[config.mk]
export PLATFORM = ihp-sg13g2
export DESIGN_NAME = fifo8_ctrl
export DESIGN_NICKNAME = d
export VERILOG_FILES = /design/src/rtl/fifo8_ctrl_pkg.sv /design/src/rtl/fifo8_ctrl_rr_arbiter.sv /design/src/rtl/fifo8_ctrl.sv
export SDC_FILE = /design/constraint.sdc
export NUM_CORES = 1
export LEC_CHECK = 0
export BUFFER_PORTS_ARGS = -buffer_cell sg13g2_buf_1
export CORE_AREA = 20 20 83 86
export CTS_BUF_LIST = sg13g2_buf_4 sg13g2_buf_8
export CTS_CLUSTER_SIZE = 5
export DETAILED_ROUTE_END_ITERATION = 10
export DIE_AREA = 0 0 103 106
export MAX_ROUTING_LAYER = Metal4
export PLACE_DENSITY = 0.95
export SLEW_MARGIN = 10
export SYNTH_ARGS = -nofsm -noshare
export SYNTH_HDL_FRONTEND = slang
export SYNTH_SLANG_ARGS = --single-unit
[constraint.sdc]
create_clock -name clk_i -period 1.8 [get_ports clk_i]
set_clock_uncertainty 0.05 [all_clocks]
set_input_delay 0.18 -clock clk_i [delete_from_list [all_inputs] [get_ports clk_i]]
set_output_delay 0.18 -clock clk_i [all_outputs]
set_load 0.05 [all_outputs]
[src/rtl/fifo8_ctrl_pkg.sv]
`default_nettype none
// fifo8_ctrl_pkg -- state encoding and sizing shared by the fifo8 controller.
// Rev 1.0
package fifo8_ctrl_pkg;

  typedef enum logic {
    ST_RUN   = 1'b0,
    ST_FLUSH = 1'b1
  } state_e;

  localparam int OBUF_DEPTH = 2;
  localparam int CNT_W      = 2;
  localparam int FIFO_CAP   = 255;

endpackage
`default_nettype wire

[src/rtl/fifo8_ctrl_rr_arbiter.sv]
`default_nettype none
// rr_arbiter -- combinational round-robin pick starting at ptr_i, with wrap.
// Rev 1.0
module rr_arbiter #(
  parameter int NREQ = 2,
  parameter int RR_W = 2
) (
  input  logic [NREQ-1:0] valid_i,
  input  logic            en_i,
  input  logic [RR_W-1:0] ptr_i,
  output logic [NREQ-1:0] grant_o,
  output logic [RR_W-1:0] next_ptr_o,
  output logic            any_o
);

  always_comb begin
    grant_o    = '0;
    next_ptr_o = ptr_i;
    any_o      = 1'b0;
    // Outer loop walks priority order; inner loop keeps every index a constant.
    for (int k = 0; k < NREQ; k++) begin
      for (int i = 0; i < NREQ; i++) begin
        if (en_i && !any_o && valid_i[i] && (i == ((int'(ptr_i) + k) % NREQ))) begin
          any_o      = 1'b1;
          grant_o[i] = 1'b1;
          next_ptr_o = RR_W'((i + 1) % NREQ);
        end
      end
    end
  end

endmodule
`default_nettype wire

[src/rtl/fifo8_ctrl.sv]
`default_nettype none
// fifo8_ctrl -- write arbitration, read sequencing, output buffering and flush for a fifo8.
// Rev 1.0
module fifo8_ctrl
  import fifo8_ctrl_pkg::*;
#(
  parameter int NREQ = 2,
  parameter int RR_W = 2
) (
  input  logic              clk_i,
  input  logic              rst_ni,
  input  logic [NREQ-1:0]   req_valid_i,
  input  logic [8*NREQ-1:0] req_data_i,
  output logic [NREQ-1:0]   req_ready_o,
  output logic [7:0]        fifo_data_o,
  output logic              fifo_write_o,
  output logic              fifo_read_o,
  input  logic [7:0]        fifo_dout_i,
  input  logic              fifo_full_i,
  input  logic              fifo_empty_i,
  output logic [7:0]        out_data_o,
  output logic              out_valid_o,
  input  logic              out_ready_i,
  input  logic              flush_i,
  output logic              flush_busy_o
);

  state_e           state_q, state_d;
  logic [RR_W-1:0]  ptr_q, ptr_d;
  logic             inflight_q, inflight_d;
  logic [CNT_W-1:0] cnt_q, cnt_d;
  logic [7:0]       buf0_q, buf0_d;
  logic [7:0]       buf1_q, buf1_d;

  logic             run_w;
  logic             arb_en_w;
  logic             any_w;
  logic             pop_w;
  logic             rd_ok_w;
  logic [NREQ-1:0]  grant_w;
  logic [RR_W-1:0]  next_ptr_w;
  logic [CNT_W-1:0] cnt_pop_w;
  logic [CNT_W:0]   occ_w;

  assign run_w    = (state_q == ST_RUN);
  // Gating with rst_ni keeps the FIFO strobes quiet while reset is held.
  assign arb_en_w = run_w && !fifo_full_i && rst_ni;
  assign rd_ok_w  = !fifo_empty_i && rst_ni;

  rr_arbiter #(
    .NREQ (NREQ),
    .RR_W (RR_W)
  ) u_arb (
    .valid_i    (req_valid_i),
    .en_i       (arb_en_w),
    .ptr_i      (ptr_q),
    .grant_o    (grant_w),
    .next_ptr_o (next_ptr_w),
    .any_o      (any_w)
  );

  assign req_ready_o  = grant_w;
  assign fifo_write_o = any_w;

  always_comb begin
    fifo_data_o = 8'h00;
    for (int i = 0; i < NREQ; i++) begin
      if (grant_w[i]) fifo_data_o = req_data_i[8*i +: 8];
    end
  end

  assign out_valid_o  = run_w && (cnt_q != '0);
  assign out_data_o   = buf0_q;
  assign flush_busy_o = !run_w;
  assign pop_w        = out_valid_o && out_ready_i;

  // Occupancy after this cycle's pop plus the byte already on its way back.
  assign cnt_pop_w   = cnt_q - CNT_W'(pop_w);
  assign occ_w       = {1'b0, cnt_pop_w} + (CNT_W+1)'(inflight_q);
  assign fifo_read_o = rd_ok_w && (!run_w || (occ_w < (CNT_W+1)'(OBUF_DEPTH)));

  always_comb begin
    state_d    = state_q;
    ptr_d      = ptr_q;
    cnt_d      = cnt_q;
    buf0_d     = buf0_q;
    buf1_d     = buf1_q;
    inflight_d = fifo_read_o;
    unique case (state_q)
      ST_RUN: begin
        if (any_w) ptr_d = next_ptr_w;
        if (pop_w) buf0_d = buf1_q;
        if (inflight_q) begin
          if (cnt_pop_w == '0) buf0_d = fifo_dout_i;
          else                 buf1_d = fifo_dout_i;
        end
        cnt_d = cnt_pop_w + CNT_W'(inflight_q);
        if (flush_i) begin
          state_d = ST_FLUSH;
          cnt_d   = '0;
        end
      end
      ST_FLUSH: begin
        cnt_d = '0;
        if (fifo_empty_i && !inflight_q) state_d = ST_RUN;
      end
      default: state_d = ST_RUN;
    endcase
  end

  always_ff @(posedge clk_i or negedge rst_ni) begin
    if (!rst_ni) begin
      state_q    <= ST_RUN;
      ptr_q      <= '0;
      inflight_q <= 1'b0;
      cnt_q      <= '0;
      buf0_q     <= 8'h00;
      buf1_q     <= 8'h00;
    end else begin
      state_q    <= state_d;
      ptr_q      <= ptr_d;
      inflight_q <= inflight_d;
      cnt_q      <= cnt_d;
      buf0_q     <= buf0_d;
      buf1_q     <= buf1_d;
    end
  end

endmodule
`default_nettype wire

After elaboration in Yosys (flattened, before gate mapping)
Index checks and enable logic that the tools add are counted.
{"block": "word_totals", "reg_bits": 21, "latch_bits": 0, "ramBits": 0, "mem_bits_ro": 0, "input_bits": 32, "output_inout_bits": 22, "memories": 0}
{"block": "classes", "addsub": 4, "multipliers": 0, "div": 0, "order_cmp": 1, "n_eq_ne": 1, "n_shift": 0, "n_mux": 21, "n_bitwise": 3, "n_reduce_logical": 32}
{"cell": "zero test 32 bit", "n": 2}
{"cell": "two-way mux 8 bit", "n": 5}
{"cell": "logical AND 1 bit", "n": 18}
{"cell": "two-way mux 1 bit", "n": 13}
{"cell": "zero test 1 bit", "n": 6}
{"cell": "AND reduction 3 bit", "n": 2}
{"cell": "one-hot mux 2 bit (2 select lines)", "n": 1}
{"cell": "nonzero test 4 bit", "n": 1}
{"cell": "adder 2 x 1 -> 3 bit", "n": 1}
{"cell": "< comparator 3 x 2 -> 1 bit (second input constant)", "n": 1}
{"cell": "adder 2 x 1 -> 2 bit", "n": 1}
{"cell": "equality test 2 bit (first input constant)", "n": 1}
{"cell": "zero test 2 bit", "n": 1}
{"cell": "two-way mux 2 bit", "n": 1}
{"cell": "NOT 1 bit", "n": 2}
{"cell": "one-hot mux 1 bit (2 select lines)", "n": 1}
{"cell": "nonzero test 2 bit", "n": 1}
{"cell": "subtractor 2 x 1 -> 2 bit", "n": 1}
{"cell": "adder 1 bit (second input constant)", "n": 1}
{"cell": "AND 1 bit (first input constant)", "n": 1}
{"cell": "logical OR 1 bit", "n": 1}

Depth between registers and ports, before layout
{"block": "depth", "depth_word": 22, "ltp_mapped": 7, "depth_no_buf": 4}

Cells and area by module
A second synthesis with hierarchy kept.
{"block": "unflattened", "cells_unflattened": 118, "hier_area_um2": 2071.4}
{"mod": "fifo8_ctrl", "instances": 1, "cells_each": 108, "area_each_um2": 1988.0, "seq_area_each_um2": 1077.8}
{"mod": "rr_arbiter", "instances": 1, "cells_each": 10, "area_each_um2": 83.5, "seq_area_each_um2": 0.0}

Worst setup path after synthesis
No wires, ideal clock.
{"block": "synth_path", "path_type": "flip-flop to output port", "startpoint": "register state_q", "endpoint": "output port fifo_data_o[0]", "arrival_ps": 1211, "setup_slack_ps": 359, "stages_incl_launch_ff": 7, "cell_sequence": "dfrbpq_1 buf_8 nor2_1 and4_1 buf_1 nand2_1 o21ai_1"}
{"block": "synth_between", "elab_chain_cells": 22}
{"item": "from (decl)", "line": "fifo8_ctrl.sv:28", "source": "state_e state_q, state_d;"}
{"item": "from (signal assigned)", "line": "fifo8_ctrl.sv:120", "source": "state_q <= state_d;"}
{"item": "NOT 1 bit (no source line) (*)"}
{"item": "logical AND 1 bit (*) (2 in a row)", "line": "fifo8_ctrl.sv:47", "source": "assign arb_en_w = run_w && !fifo_full_i && rst_ni;"}
{"item": "logical AND 1 bit (2 in a row)", "line": "fifo8_ctrl_rr_arbiter.sv:23", "source": "if (en_i && !any_o && valid_i[i] && (i == ((int'(ptr_i) + k) % NREQ))) begin"}
{"item": "two-way mux 1 bit", "line": "fifo8_ctrl_rr_arbiter.sv:23"}
{"item": "zero test 1 bit", "line": "fifo8_ctrl_rr_arbiter.sv:23"}
{"item": "logical AND 1 bit (3 in a row)", "line": "fifo8_ctrl_rr_arbiter.sv:23"}
{"item": "two-way mux 1 bit", "line": "fifo8_ctrl_rr_arbiter.sv:23"}
{"item": "zero test 1 bit", "line": "fifo8_ctrl_rr_arbiter.sv:23"}
{"item": "logical AND 1 bit (3 in a row)", "line": "fifo8_ctrl_rr_arbiter.sv:23"}
{"item": "two-way mux 1 bit", "line": "fifo8_ctrl_rr_arbiter.sv:23"}
{"item": "zero test 1 bit", "line": "fifo8_ctrl_rr_arbiter.sv:23"}
{"item": "logical AND 1 bit (3 in a row)", "line": "fifo8_ctrl_rr_arbiter.sv:23"}
{"item": "two-way mux 1 bit (*)", "line": "fifo8_ctrl_rr_arbiter.sv:23"}
{"item": "via req_ready_o[1]", "line": "fifo8_ctrl.sv:14", "source": "output logic [NREQ-1:0] req_ready_o,"}
{"item": "two-way mux 8 bit (*)", "line": "fifo8_ctrl.sv:68", "source": "if (grant_w[i]) fifo_data_o = req_data_i[8*i +: 8];"}
{"item": "to (decl)", "line": "fifo8_ctrl.sv:15", "source": "output logic [7:0] fifo_data_o,"}
Mark *: on every way through the listed nets, which the timed path passes. The rest lies on a longest branch.

Worst setup path after layout
{"block": "layout_path", "startpoint": "register ptr_q[0]", "endpoint": "output port fifo_data_o[2]"}
{"block": "layout_between", "elab_chain_cells": 19}
{"item": "from (decl)", "line": "fifo8_ctrl.sv:29", "source": "logic [RR_W-1:0] ptr_q, ptr_d;"}
{"item": "from (signal assigned)", "line": "fifo8_ctrl.sv:121", "source": "ptr_q <= ptr_d;"}
{"item": "zero test 32 bit", "line": "fifo8_ctrl_rr_arbiter.sv:23"}
{"item": "logical AND 1 bit", "line": "fifo8_ctrl_rr_arbiter.sv:23"}
{"item": "two-way mux 1 bit", "line": "fifo8_ctrl_rr_arbiter.sv:23"}
{"item": "zero test 1 bit", "line": "fifo8_ctrl_rr_arbiter.sv:23"}
{"item": "logical AND 1 bit (3 in a row)", "line": "fifo8_ctrl_rr_arbiter.sv:23"}
{"item": "two-way mux 1 bit", "line": "fifo8_ctrl_rr_arbiter.sv:23"}
{"item": "zero test 1 bit", "line": "fifo8_ctrl_rr_arbiter.sv:23"}
{"item": "logical AND 1 bit (3 in a row)", "line": "fifo8_ctrl_rr_arbiter.sv:23"}
{"item": "two-way mux 1 bit", "line": "fifo8_ctrl_rr_arbiter.sv:23"}
{"item": "zero test 1 bit", "line": "fifo8_ctrl_rr_arbiter.sv:23"}
{"item": "logical AND 1 bit (3 in a row)", "line": "fifo8_ctrl_rr_arbiter.sv:23"}
{"item": "two-way mux 1 bit", "line": "fifo8_ctrl_rr_arbiter.sv:23"}
{"item": "two-way mux 8 bit (*)", "line": "fifo8_ctrl.sv:68"}
Mark *: on every way between the ends. The rest lies on a longest branch, timed or not.

==> results.yml <==
global_routing:
  grt-ovfl-total: 0
  grt_pass1_vias: 1082
  grt_pass1_wl_mm: 7.05
  grt_max_degree: 9
  antenna_found_initial: 0
  track_usage_pct: 8.38
clocking:
  max-clock-path-buffers: 2
  postCtsSetupRepairBufs: 0
  cts_buffers: 5
  path_clk_slew_ns: 0.04
  cts_tree: "done"
  clk_root_buffer_cell: "buf_4"
  cts_sinks: 21
  cts_resized: 0
  h-tree-depth: 2
  insertion_delay_ns: 0.19
  hold_buffers: 0
floorplan:
  io-pin-count: 54
  dieHeight_um: 106
  initial_core_util_pct: 53.9
  taps: 0
  die_w_um: 103
  core-area_sq_um: 3770
  rows: 16
  fp.dieArea_sq_um: 10900
power_and_ir_drop:
  total_power_mw: 1.14
  p_leak_nw: 93.6
  vdd_drop_max_uv: 4570
  powerDensity_nw_per_um2: 456
drt:
  wl_per_cell_um: 24.4
  postRouteAntennaNets: 0
  drc_errors: 0
  avgViaCountPerCell: 5.70
  route.vias.total: 1061
  first_pass_iters: 4
  drt_iter0_drc: 90
  routed_wl_mm: 4.55
timing:
  period_share_pct: 80.3
  relSlewSlack_pct: 90.4
  setup_viol: 0
  timing.final.ws_setup_ns: 0.354
  post-route-min-period_ns: 1.45
  hold_slack_ns: 0.0830
  rsz0062_at_grt: "no"
  tightest_slew_ns: 0.241
  maxSlewViolCount: 0
  fin_setup_tns_ns: 0
  drv_fanout: 0
  fmax_mhz: 692
  hold_viol_final: 0
critical_path:
  cp-start-kind: "flip-flop"
  rrSetupSlack_ns: 0.66
  cp.required_ns: 1.57
  worstSetupPathType: "flip-flop to output port"
  critical_path.max_fanout: 8
  endpoint_kind: "output port"
  crit_arrival_ns: 1.22
synthesis:
  synth_ff_type: "dfrbpq_1"
  synth_area_leader_cell: "dfrbpq_1"
  syn_area_sq_um: 2030
  yosys_warnings: 1
  ys_ff_latch: 21
  syn_inst: 122
  yosysSeqAreaShare_pct: 50.6
  synth_nets: 154
  synth_top_area_share_pct: 50.6
  synth_area_leaders: "dfrbpq_1 (51%), mux2_1 (8.0%), o21ai_1 (8.0%), nand2_1 (5.7%), a22oi_1 (4.3%)"
  syn_area_per_cell_sq_um: 16.7
  yosysUniqueCellTypes: 25
place:
  post-place-ws_ns: 0.383
  dp_hpwl_mm: 3.85
  io_buffers: 53
  place_congestion: 0.788
cells_and_area:
  multi_input_area_sq_um: 858
  regArea_sq_um: 1030
  fin_nets: 217
  area_growth_pct: 22.4
  nFillCells: 187
  final_common_cell: "buf_1"
  antenna_cells: 0
  layout_common_cells: "buf_1 (61), dfrbpq_1 (21), o21ai_1 (18)"
  layout-drive-gt1-share_pct: 6.45
worst_hold_path:
  min_path_type: "input port to flip-flop"
outcome:
  status: "finished, final reports clean"
run:
  max_cap_violations: 0
per-stage QoR:
stage	instances	util [%]	area (sq um)
global placement	178	63.6	2400
global route	186	66.0	2490
CTS	186	66.0	2490
detailed placement	178	63.6	2400
floorplan	122	-	2030
finish	186	66.0	2490
Yosys cell counts (2+ instances only):
library cell,number
nor2_1,4
mux2_1,9
nand2_1,16
a21oi_1,6
and2_1,2
nand2b_1,5
nand3_1,2
dfrbpq_1,21
nor2b_1,2
a21oi_2,2
buf_1,2
o21ai_1,18
a22oi_1,8
buf_8,2
inv_1,13
worst paths after layout:
kind	end	from	cells past startpoint
setup reg to reg	out_data_o[0]$_DFFE_PN0N_	state_q$_DFF_PN0_	5
min in group asynchronous	ptr_q[0]$_DFFE_PN0P_	rst_ni	1
max in group asynchronous	out_data_o[4]$_DFFE_PN0N_	rst_ni	4
hold / removal	inflight_q$_DFF_PN0_	fifo_empty_i	2
hold reg to reg	out_data_o[1]$_DFFE_PN0N_	out_data_o[1]$_DFFE_PN0N_	2
setup / recovery	fifo_data_o[2]	ptr_q[0]$_DFFE_PN0P_	6
worst max-delay path, stage by stage, from the launching register on:
cell and delay [ns]:
dfrbpq_1 0.20, nand2b_1 0.08, and4_1 0.18, buf_1 0.16
nand2_1 0.10, o21ai_1 0.07, buf_1 0.24
registers in the layout, summed over array words and instances, names as in the netlist:
signal and count:
buf1_q 8, state_q 1, ptr_q 1, inflight_q 1, out_data_o 8, cnt_q 2
power by group:
part	internal, mW	total [mW]	switching (mW)
clock network	0.107	0.212	0.105
logic	0.0627	0.195	0.132
registers	0.707	0.728	0.0206
cells by family (layout without fill, tap and decap cells):
kind of cell,count (synthesis),in the layout,share of synthesized area (%)
AND/OR/NAND/NOR,39,39,17.0
flip-flops,21,21,50.6
AO/OA/AOI/OAI,34,34,16.4
multiplexers,9,9,8.03
buffers and inverters,18,82,7.23
XOR/XNOR,1,1,0.714
routing by layer:
metal	share of wire [%]	up-vias	wire (um)	GRT usage, %
Metal1	-	558	-	-
Metal2	53	479	2400	16.2
Metal3	45	24	2020	8.79
Metal4	2.6	0	118	0
Metal5	0	-	0	-
area by class of cell:
type | count | area share, %
Inverter | 13 | 2.84
Multi-Input combinational cell | 83 | 34.5
Timing Repair Buffer | 61 | 17.8
Clock inverter | 3 | 0.656
Sequential cell | 21 | 41.3
Clock buffer | 5 | 2.92
No activity file was read; power rests on OpenSTA's default activity.
